[src/rtl/inst_encoder_loader.sv]
// Program loader: packs opcode/field bundles into 16-bit instruction words
// and writes them to sequential instruction-memory addresses from a base.
module inst_encoder_loader #(
  parameter int ADDR_W = 8
) (
  input  logic              i_clk,
  input  logic              i_rst,
  input  logic              i_start,
  input  logic [ADDR_W-1:0] i_base_addr,
  input  logic              i_in_valid,
  output logic              o_in_ready,
  input  logic              i_in_last,
  input  logic [3:0]        i_in_op,
  input  logic [2:0]        i_in_fa,
  input  logic [2:0]        i_in_fb,
  input  logic [2:0]        i_in_fc,
  input  logic [2:0]        i_in_mode,
  output logic              o_im_we,
  output logic [ADDR_W-1:0] o_im_addr,
  output logic [15:0]       o_im_wdata,
  output logic              o_busy,
  output logic              o_done,
  output logic              o_err_op,
  output logic              o_full,
  output logic [ADDR_W:0]   o_word_count
);

  localparam logic [3:0] OP_NOP = 4'd0;
  localparam logic [3:0] OP_ADD = 4'd1;
  localparam logic [3:0] OP_SUB = 4'd2;
  localparam logic [3:0] OP_AND = 4'd3;
  localparam logic [3:0] OP_OR  = 4'd4;
  localparam logic [3:0] OP_XOR = 4'd5;
  localparam logic [3:0] OP_NOT = 4'd6;
  localparam logic [3:0] OP_SLL = 4'd7;
  localparam logic [3:0] OP_SRL = 4'd8;
  localparam logic [3:0] OP_JMP = 4'd9;
  localparam logic [3:0] OP_JZ  = 4'd10;
  localparam logic [3:0] OP_LW  = 4'd11;
  localparam logic [3:0] OP_SW  = 4'd12;
  localparam logic [3:0] OP_MV  = 4'd13;

  localparam logic [ADDR_W-1:0] ONE_ADDR = 1;
  localparam logic [ADDR_W:0]   ONE_CNT  = 1;

  typedef enum logic [1:0] {
    S_IDLE = 2'd0,
    S_LOAD = 2'd1,
    S_DONE = 2'd2
  } state_t;

  state_t              r_state;
  state_t              w_next;
  logic [ADDR_W-1:0]   r_addr;
  logic                r_we;
  logic [ADDR_W-1:0]   r_waddr;
  logic [15:0]         r_wdata;
  logic [ADDR_W:0]     r_count;
  logic                r_err;
  logic                r_full;

  logic                w_accept;
  logic                w_known;
  logic                w_at_top;
  logic [15:0]         w_word;

  assign w_accept = (r_state == S_LOAD) && i_in_valid;
  assign w_at_top = (r_addr == {ADDR_W{1'b1}});

  // Unused fields are forced to zero so the decoder never sees stale bits.
  always_comb begin
    w_known = 1'b1;
    w_word  = 16'h0000;
    case (i_in_op)
      OP_NOP: w_word = {i_in_op, 12'b0};
      OP_ADD, OP_SUB, OP_AND, OP_OR, OP_XOR, OP_NOT,
      OP_SLL, OP_SRL, OP_JMP, OP_JZ:
              w_word = {i_in_op, i_in_fa, i_in_fb, i_in_fc, i_in_mode};
      OP_SW:  w_word = {i_in_op, 6'b0, i_in_fc, 3'b0};
      OP_LW, OP_MV:
              w_word = {i_in_op, i_in_fa, 9'b0};
      default: w_known = 1'b0;
    endcase
  end

  always_comb begin
    w_next = r_state;
    case (r_state)
      S_IDLE: if (i_start) w_next = S_LOAD;
      S_LOAD: if (w_accept && (i_in_last || (w_known && w_at_top))) w_next = S_DONE;
      S_DONE: w_next = S_IDLE;
      default: w_next = S_IDLE;
    endcase
  end

  always_ff @(posedge i_clk) begin
    if (i_rst) begin
      r_state <= S_IDLE;
      r_addr  <= '0;
      r_we    <= 1'b0;
      r_waddr <= '0;
      r_wdata <= '0;
      r_count <= '0;
      r_err   <= 1'b0;
      r_full  <= 1'b0;
    end else begin
      r_state <= w_next;
      r_we    <= 1'b0;
      if (r_state == S_IDLE && i_start) begin
        r_addr  <= i_base_addr;
        r_count <= '0;
        r_err   <= 1'b0;
        r_full  <= 1'b0;
      end
      if (w_accept) begin
        if (w_known) begin
          r_we    <= 1'b1;
          r_waddr <= r_addr;
          r_wdata <= w_word;
          r_count <= r_count + ONE_CNT;
          // Saturate at the top address; the session ends here, so no wrap.
          if (w_at_top) r_full <= 1'b1;
          else          r_addr <= r_addr + ONE_ADDR;
        end else begin
          r_err <= 1'b1;
        end
      end
    end
  end

  assign o_in_ready   = (r_state == S_LOAD);
  assign o_busy       = (r_state != S_IDLE);
  assign o_done       = (r_state == S_DONE);
  assign o_im_we      = r_we;
  assign o_im_addr    = r_waddr;
  assign o_im_wdata   = r_wdata;
  assign o_err_op     = r_err;
  assign o_full       = r_full;
  assign o_word_count = r_count;

endmodule

[config.mk]
export PLATFORM = asap7
export DESIGN_NAME = inst_encoder_loader
export DESIGN_NICKNAME = d
export VERILOG_FILES = /design/src/rtl/inst_encoder_loader.sv
export SDC_FILE = /design/constraint.sdc
export NUM_CORES = 1
export LEC_CHECK = 0
export BUFFER_PORTS_ARGS = -buffer_cell BUFx2_ASAP7_75t_R
export CORE_MARGIN = 1
export CORE_UTILIZATION = 49
export CORNER = BC
export DETAILED_ROUTE_END_ITERATION = 6
export PLACE_DENSITY = 0.78
export SLEW_MARGIN = 20
export SYNTH_ARGS = -nofsm -noshare
export SYNTH_HDL_FRONTEND = slang
export SYNTH_SLANG_ARGS = --single-unit
[constraint.sdc]
# times in ps, capacitances in fF
create_clock -name i_clk -period 170 [get_ports i_clk]
set_input_delay 17 -clock i_clk [delete_from_list [all_inputs] [get_ports i_clk]]
set_output_delay 17 -clock i_clk [all_outputs]
set_load 3 [all_outputs]
==> run metrics, run 1 <==
CTS Buf Count 5; synthesized area ~35 um^2; routed wire length approximately 770 um; fraction of registers with async set/reset 0%; design area 46.29 um^2; vias per cell between 6 and 7; Inst Count DP 425; crit share post-route 100.5%; top_reg_cell synth DFFHQNx1; non-filler cells, final 459; final hold violation count 0; layout cell share with drive strength beyond 1 between 40% and 50%; Reg clk slew, reported paths 30 ps; post-synthesis cell type count 31; Critical Path RT just over 200 ps; global route hottest layer M2; Die Y 10.40 um; clock share of power approximately a quarter; CTS tree done; M4 GRT Util ~3.4%; TritonCTS Sinks 46; yosys warns 1; Routed WL per cell around 1.7 um; Sequential Power Share 49.8%; M3 capacity usage during global routing approximately 16%; Leak roughly 0.032 uW; CP startpoint kind register; syn_nets slightly above 300; Layout area overhead 33.85%; Hold Crit Class input pin to register; Logic pwr share between 20% and 30%; Worst VDD drop ~4600 uV; dominant cell by count in the synthesized netlist INVx1; Slew HR between 70 and 80%; Crit path arrival time around 200 ps; DR pass1 iterations 4; synthesized flop and latch total between 40 and 50; Cell Pwr Density about 19,000 nW/um^2; Max Slew Vio Count 0; H-tree depth 2; Avg Inst Size Synth 0.1226 um^2; vias post-DR 2,957; Worst setup EP type register; sequential fraction of the synthesis area between 30% and 40%; RSZ-0062 raised after global routing yes; switching part of the total roughly 28%; Synth top cells by count 52 x INVx1, 46 x DFFHQNx1, 18 x AND3x1; status finished, violations left; number of max-cap violations 0; worst-margin pin slew 73.26 ps; largest net degree at the start of global routing 22; GP Congestion approximately 0.54; Internal between 600 and 700 uW; antenna viol nets, final 0; top cell type's share of synthesized area between 30 and 40%; PortBufs 67; clk buf depth 2; minimum clock period 170.8 ps; placed inst area ~43 um^2; Synth area leaders DFFHQNx1 39%, INVx1 6.6%, OA211x2 5.1%; violated checks negative setup slack; Antenna diodes 0; M2 global-route usage between 10% and 20%; nets@finish 427; Die Span X 10.40 um; critical setup path kind register to register; Post-route DRC 0; CP max FO 14; fmax about 5.9 GHz; grt total ovfl 0; Yosys top cell by area DFFHQNx1; Post-Synthesis Cells about 280; Root Driver BUFx2; vias in the first global route between 2,000 and 3,000; FILL cells between 300 and 400; total track usage 8.459%; final hold slack between 1 and 1.5 ps; core area between 60 and 70 um^2; Net Switching between 200 and 250 uW; first-pass GRT wire length ~1200 um; starting density of the core between 50% and 60%; die area ~110 um^2; dpl hpwl 547.4 um; Worst Clk Skew 4.489 ps; Detailed Route Iter0 Violations 53; row count 30; setup violators final 3; post-route setup slack -0.8099 ps; r2r setup slk -0.8 ps; Clk Latency, worst-skew pair roughly 41 ps; I/O pin count between 60 and 70
-- cells by family (layout without fill, tap and decap cells) --
group | Yosys count | count (layout) | share of synthesized area (%)
simple gates | 97 | 98 | 26.39
xor+xnor | 1 | 1 | 0.4637
flops | 46 | 46 | 38.79
buf+inv | 71 | 187 | 11.09
fa+ha+maj | 1 | 1 | 0.3794
compound gates | 66 | 66 | 22.89
-- layer usage --
layer  part of all wire (%)  wire [um]
M7                        0          0
M6                        0          0
M5                      5.4         41
M4                       11         82
M3                       47        357
M2                       37        284
-- placed cells by master, fill, tap and decap left out, types with 5 or more instances in the layout --
cell type / n
OR3x1: 11
OAI21x1: 6
BUFx2: 89
INVx1: 50
AO21x1: 5
NAND2x1: 15
AND4x1: 8
OR4x1: 8
AND2x2: 16
NOR2x1: 6
AND3x1: 18
OA21x2: 17
BUFx3: 36
OA211x2: 15
AOI21x1: 6
BUFx6f: 7
DFFHQNx1: 45
AO32x1: 8
-- per-stage QoR --
stage	util, %	setup WS, ps	total power [uW]	TNS [ps]
finish	68.28	-0.8099	893.4	-1.921
global route	68.28	-4.544	915.7	-28.25
CTS	66.77	0.04012	884.7	0
detailed placement	63.59	-0.3339	654.9	-0.6002
global placement	63.59	1.451	653.8	0
floorplan	-	-2.284	591.9	-3.356
-- registers in the layout (all words and copies together) (netlist names) --
signal        cells
r_state           2
o_full            1
r_addr            8
o_im_wdata       16
o_im_addr         8
o_im_we           1
o_err_op          1
o_word_count      9
-- critical path, cell delays in order, from the launching register on --
cell and delay (ps):
DFFHQNx1 48, BUFx3 18, AND4x1 23, BUFx6f 18
AND5x1 32, OA31x2 22
-- worst paths after layout --
path,startpoint,endpoint,depth (start not counted)
max,r_state[1]$_SDFFE_PP0P_,r_addr[2]$_SDFF_PP0_,5
min,i_base_addr[0],r_addr[0]$_SDFF_PP0_,4
max reg2reg,r_state[1]$_SDFFE_PP0P_,r_addr[2]$_SDFF_PP0_,5
min reg2reg,o_im_wdata[15]$_SDFFE_PP0P_,o_im_wdata[15]$_SDFFE_PP0P_,1
-- power groups by stage --
stage	clock network, uW	logic [uW]	registers [uW]
floorplan	0	129	463
global placement	0	193	460
detailed placement	0	194	461
CTS	235	205	445
global route	246	224	446
finish	234	215	445
-- cell type report --
cell class / count / area, um^2 / area share, %
inverter: 52 / 2.304 / 4.976
clock buffer: 8 / 0.7873 / 1.701
tap: 60 / 1.750 / 3.780
timing repair buffer: 127 / 10.34 / 22.33
multi-input combinational: 166 / 17.69 / 38.20
sequential: 46 / 13.43 / 29.01
-- timing repair --
action,4_1_cts,5_1_grt
endpoints found under the hold margin,14,0
cloned,0,2
setup buffers,0,7
hold buffers,17,0
setup endpoints to repair,5,18
resized for setup,1,4
pin swaps,0,2
(Power assumes the default switching activity.)
==> inputs of run 2 (changes only) <==
--- a/config.mk
+++ b/config.mk
@@ -7,8 +7,8 @@
 export LEC_CHECK = 0
-export BUFFER_PORTS_ARGS = -buffer_cell BUFx2_ASAP7_75t_R
 export CORE_MARGIN = 1
-export CORE_UTILIZATION = 49
+export CORE_UTILIZATION = 50
 export CORNER = BC
 export DETAILED_ROUTE_END_ITERATION = 6
-export PLACE_DENSITY = 0.78
+export DONT_BUFFER_PORTS = 1
+export PLACE_DENSITY = 0.7
 export SLEW_MARGIN = 20
==> constraint.sdc (replaced) <==
# times in ps, capacitances in fF
create_clock -name i_clk -period 170 [get_ports i_clk]
set_input_delay 34 -clock i_clk [delete_from_list [all_inputs] [get_ports i_clk]]
set_output_delay 34 -clock i_clk [all_outputs]
set_load 3 [all_outputs]
==> run 2 against run 1 <==
Net effect:
- the run now ends clean
- clock-buffer cell count stayed put
- worst hold slack better by 0.066 ps
- routed wire length decreased by 6.3%
- die area fell by 1.6%
- cell count decreased by 17%
- clock skew decreased by 1.2 ps
- register-to-register slack better by 2 ps
- first-iteration DRC count rose by 57%
- highest routed layer unchanged
==> run metrics, run 2 (same netlist as run 1, synthesis figures left out) <==
crit share post-route 99.32% (was 100.5%); first-pass GRT wire length 1105 um (was 1224 um); PortBufs 0 (was 67); clock share of power 27.5% (was 26.2%); vias per cell 6.945 (was 6.442); routed wire length 718 um (was 766 um); H-tree depth 2 (unchanged); I/O pin count 68 (unchanged); CTS Buf Count 5 (unchanged); Slowest-stage cell, CP DFFHQNx1 (unchanged); largest net degree at the start of global routing 22 (unchanged); Net Switching 235.5 uW (was 249.3 uW); grt total ovfl 0 (unchanged); Logic pwr share 20.5% (was 24.0%); r2r setup slk 1 ps (was -0.8 ps); CTS tree done (unchanged); setup violators final 0 (was 3); nets@finish 348 (was 427); fmax 5.923 GHz (was 5.854 GHz); layout cell share with drive strength beyond 1 38.75% (was 49.87%); most common cell after layout, fill and taps aside INVx1 (was BUFx2); Sequential Power Share 52.0% (was 49.8%); pre-CTS setup slack 0.2937 ps (was -0.3339 ps); Hold Crit Class input pin to register (unchanged); starting density of the core 51.68% (was 51.01%); delay-heaviest family, CP flip-flops (was simple AND/OR/NAND/NOR gates); CP startpoint kind register (unchanged); Layout area overhead 18.55% (was 33.85%); row count 30 (unchanged); total track usage 7.876% (was 8.459%); status finished, final reports clean (was finished, violations left); Worst Clk Skew 3.284 ps (was 4.489 ps); Detailed Route Iter0 Violations 83 (was 53); CP max FO 12 (was 14); Post-route DRC 0 (unchanged); worst-margin pin slew 45.86 ps (was 73.26 ps); commonest cells after routing, fill and taps aside 50 x INVx1, 45 x DFFHQNx1, 28 x BUFx3, 19 x BUFx2, 18 x AND3x1 (was 89 x BUFx2, 50 x INVx1, 45 x DFFHQNx1, 36 x BUFx3, 18 x AND3x1); post-layout util 61.26% (was 68.28%); minimum clock period 168.8 ps (was 170.8 ps); M3 capacity usage during global routing 14.03% (was 15.99%); Max Slew Vio Count 0 (unchanged); Leak 0.02710 uW (was 0.03162 uW); design area 41.00 um^2 (was 46.29 um^2); antenna viol nets, final 0 (unchanged); DR pass1 iterations 3 (was 4); TritonCTS Sinks 46 (unchanged); GP Congestion 0.5277 (was 0.5362); final hold violation count 0 (unchanged); Worst VDD drop 5334 uV (was 4618 uV); Routed WL per cell 1.889 um (was 1.669 um); placed inst area 37.88 um^2 (was 43.11 um^2); Tot Pwr 854.3 uW (was 893.4 uW); vias in the first global route 2,411 (was 2,824); M4 GRT Util 3.817% (was 3.363%); Reg clk slew, reported paths 31 ps (was 30 ps); RSZ-0062 raised after global routing yes (unchanged); Internal 618.7 uW (was 644.1 uW); core area 66.92 um^2 (was 67.80 um^2); Slew HR 85.67% (was 77.11%); Clk Latency, worst-skew pair 41 ps (about the same); Crit path arrival time 199 ps (was 203 ps); critical setup path kind register to register (unchanged); largest stage delay on the critical path 50 ps (was 48 ps); die area 106.4 um^2 (was 108.2 um^2); Critical Path RT 200 ps (was 202 ps); Cell Chain, Critical Path BUFx3 > NAND3x1 > BUFx6f > NOR2x1 > AO221x1 > AOI21x1 (was BUFx3 > AND4x1 > BUFx6f > AND5x1 > OA31x2); Antenna diodes 0 (unchanged); M2 global-route usage 17.94% (was 18.79%); Die Y 10.32 um (was 10.40 um); dpl hpwl 523.1 um (was 547.4 um); vias post-DR 2,639 (was 2,957); CP Buf/Inv Count 2 (unchanged); Root Driver BUFx2 (unchanged); Die Span X 10.32 um (was 10.40 um); post-route setup slack 1.160 ps (was -0.8099 ps); Worst setup EP type register (unchanged); switching part of the total 27.57% (was 27.91%); global route hottest layer M2 (unchanged); Cell Pwr Density 20,840 nW/um^2 (was 19,300 nW/um^2); max reg flops 16 (unchanged); number of max-cap violations 0 (unchanged); clk buf depth 2 (unchanged)
## run 2: per-layer routing
layer  vias up  wire, um
M1        1042         -
M2        1371       277
M3         175       318
M4          51        83
M5           0        39
M6           0         0
M7           -         0
## run 2: what timing repair did
action / 4_1_cts / 5_1_grt
pin swaps: 0 / 8
gates cloned: 0 / 1
endpoints found under the hold margin: 14 / 5
hold buffers: 7 / 5
setup buffers: 0 / 4
setup endpoints to repair: 1 / 13
gates resized for setup: 2 / 12
## run 2: final cells by class
cell class              count  area (um^2)
clock buffers               8       0.7873
fillers                   367        25.92
inverters                  52        2.318
multi-input cells         165        18.04
flip-flops and latches     46        13.43
well taps                  60        1.750
repair buffers             49        4.680
## run 2: power groups by stage
| stage | Combinational (uW) | Clock [uW] | Sequential, uW |
|---|---|---|---|
| 2_1_floorplan | 133 | 0 | 463 |
| 3_3_place_gp | 154 | 0 | 461 |
| 3_5_place_dp | 155 | 0 | 460 |
| 4_1_cts | 162 | 237 | 444 |
| 5_1_grt | 181 | 249 | 446 |
| 6_report | 175 | 235 | 445 |
## run 2: worst paths after layout
path / startpoint / to / cells past startpoint
min: i_in_fa[1] / o_im_wdata[10]$_SDFFE_PP0P_ / 2
min reg2reg: o_im_wdata[15]$_SDFFE_PP0P_ / o_im_wdata[15]$_SDFFE_PP0P_ / 1
max: r_state[0]$_SDFFE_PP0P_ / r_addr[1]$_SDFF_PP0_ / 6
max reg2reg: r_state[0]$_SDFFE_PP0P_ / r_addr[1]$_SDFF_PP0_ / 6
## run 2: through the flow
step / instances / hold WS, ps / setup TNS, ps
6_report: 380 / 1.522 / 0
5_1_grt: 380 / 0.1666 / -14.19
4_1_cts: 370 / 0.01597 / 0
3_5_place_dp: 355 / 29.94 / 0
3_3_place_gp: 355 / 29.93 / 0
2_1_floorplan: 282 / 36.62 / -7.301
==> inputs of run 3 (changes only) <==
GPL_TIMING_DRIVEN = 0   (was not set)
==> run 3 against run 2 <==
Net effect:
- the flow now finishes with violations (negative setup slack)
- via count is 0.99% higher
- sequential share of layout area barely moved
- cell area increased by 0.11%
- sequential power is essentially flat
- register-to-register slack worse by 8 ps
- cell count grew 0.26%
- highest routed layer unchanged
==> run metrics, run 3 (same netlist as run 1, synthesis figures left out) <==
status finished, violations left (was finished, final reports clean); violated checks negative setup slack; die area 106.4 um^2 (unchanged); dpl hpwl 539.2 um (was 523.1 um); Cell Pwr Density 21,030 nW/um^2 (was 20,840 nW/um^2); vias post-DR 2,665 (was 2,639); design area 41.04 um^2 (was 41.00 um^2); minimum clock period 176.5 ps (was 168.8 ps); CP startpoint kind register (unchanged); Max Slew Vio Count 0 (unchanged); grt total ovfl 0 (unchanged); most common cell after layout, fill and taps aside INVx1 (unchanged); setup violators final 22 (was 0); Critical Path RT 204 ps (was 200 ps); M3 routed wirelength 352 um (was 318 um); Clk Latency, worst-skew pair 42 ps (was 41 ps); Slew HR 83.48% (was 85.67%); Post-route DRC 0 (unchanged); worst-margin pin slew 52.88 ps (was 45.86 ps); starting density of the core 51.68% (unchanged); Root Driver BUFx2 (unchanged); routed wire length 775 um (was 718 um); fmax 5.666 GHz (was 5.923 GHz); vias in the first global route 2,423 (was 2,411); I/O pin count 68 (unchanged); Routed M4 length 78 um (was 83 um); PortBufs 0 (unchanged); Die Span X 10.32 um (unchanged); Hold Crit Class input pin to register (unchanged); final hold violation count 0 (unchanged); antenna viol nets, final 0 (unchanged); core area 66.92 um^2 (unchanged); commonest cells after routing, fill and taps aside 49 x INVx1, 44 x DFFHQNx1, 27 x BUFx2, 18 x AND3x1, 17 x OA21x2 (was 50 x INVx1, 45 x DFFHQNx1, 28 x BUFx3, 19 x BUFx2, 18 x AND3x1); largest net degree at the start of global routing 14 (was 22); row count 30 (unchanged); total track usage 8.676% (was 7.876%); max reg flops 16 (unchanged); placed inst area 36.96 um^2 (was 37.88 um^2); GP Congestion 0.5246 (was 0.5277); Worst Clk Skew 4.286 ps (was 3.284 ps); Worst setup EP type register (unchanged); Detailed Route Iter0 Violations 54 (was 83); critical setup path kind register to register (unchanged); WL M2 294 um (was 277 um); Crit path arrival time 210 ps (was 199 ps); vias per cell 6.995 (was 6.945); crit share post-route 103.8% (was 99.32%); Leak 0.02792 uW (was 0.02710 uW); pre-CTS setup slack -11.19 ps (was 0.2937 ps); TritonCTS Sinks 46 (unchanged); CP max FO 10 (was 12); Antenna diodes 0 (unchanged); Layout area overhead 18.68% (was 18.55%); non-filler cells, final 381 (was 380); H-tree depth 2 (unchanged); CTS tree done (unchanged); Routed WL per cell 2.034 um (was 1.889 um); clk buf depth 2 (unchanged); nets@finish 349 (was 348); Reg clk slew, reported paths 32 ps (was 31 ps); CTS Buf Count 5 (unchanged); Inst Count DP 342 (was 355); RSZ-0062 raised after global routing yes (unchanged); Worst VDD drop 5550 uV (was 5334 uV); Die Y 10.32 um (unchanged); DR pass1 iterations 4 (was 3); post-route setup slack -6.497 ps (was 1.160 ps); first-pass GRT wire length 1194 um (was 1105 um); number of max-cap violations 0 (unchanged); layout cell share with drive strength beyond 1 38.94% (was 38.75%)
run 3: changes by cell type in the layout (fill, tap and decap cells not counted), sizes merged:
cell / delta
BUF: +1
run 3: area by class of cell:
cell class                 instances  area [um^2]
fill                             377        25.88
multi-input combinational        165        17.57
clock buffer                       8       0.7873
inverter                          52        2.318
tap                               60        1.750
sequential                        46        13.44
timing repair buffer              31        2.785
buffer                            19        2.391
run 3: per-layer routing:
layer | GRT usage [%] | share of wire (%) | vias to the layer above
M5 | 3.505 | 6.3 | 0
M4 | 4.079 | 10 | 55
M7 | 0 | 0 | -
M6 | 0 | 0 | 0
M2 | 18.78 | 38 | 1407
M3 | 16.12 | 45 | 159
M1 | - | - | 1044
run 3: final timing paths:
check	cells past startpoint	to	startpoint	slack (ps)
setup / recovery	7	r_addr[5]$_SDFF_PP0_	r_state[1]$_SDFFE_PP0P_	-6
hold reg to reg	1	o_im_wdata[15]$_SDFFE_PP0P_	o_im_wdata[15]$_SDFFE_PP0P_	42
setup reg to reg	7	r_addr[5]$_SDFF_PP0_	r_state[1]$_SDFFE_PP0P_	-6
hold / removal	2	o_im_wdata[10]$_SDFFE_PP0P_	i_in_fa[1]	2
run 3: timing repair:
action,CTS,global route
cloned,2,0
endpoints found under the setup margin,35,40
gates resized for setup,15,7
pin swaps,2,2
hold endpoints to repair,5,8
setup buffers,12,4
hold buffers,5,8
run 3: where the power goes:
part           leakage, uW  switching (uW)  internal (uW)
clock network     0.000576             134            102
logic               0.0197            94.9           86.3
registers          0.00762            11.9            434
total               0.0279             241            622
run 3: worst max-delay path, stage by stage, from the launching register on:
cell and delay (ps):
DFFHQNx1 41, BUFx3 17, BUFx6f 13, AND4x1 22, BUFx6f 17, BUFx6f 17
AO32x1 20, OA31x2 19
run 3: stage by stage:
step	power (uW)	hold slack [ps]	setup TNS (ps)	util, %
floorplan	596.3	36.62	-7.301	-
global placement	611.3	36.76	-195.8	55.23
CTS	855.9	0.7570	-63.47	59.54
detailed placement	612.0	36.91	-215.0	55.23
global route	883.1	0.4081	-189.4	61.33
finish	863.2	2.447	-76.10	61.33
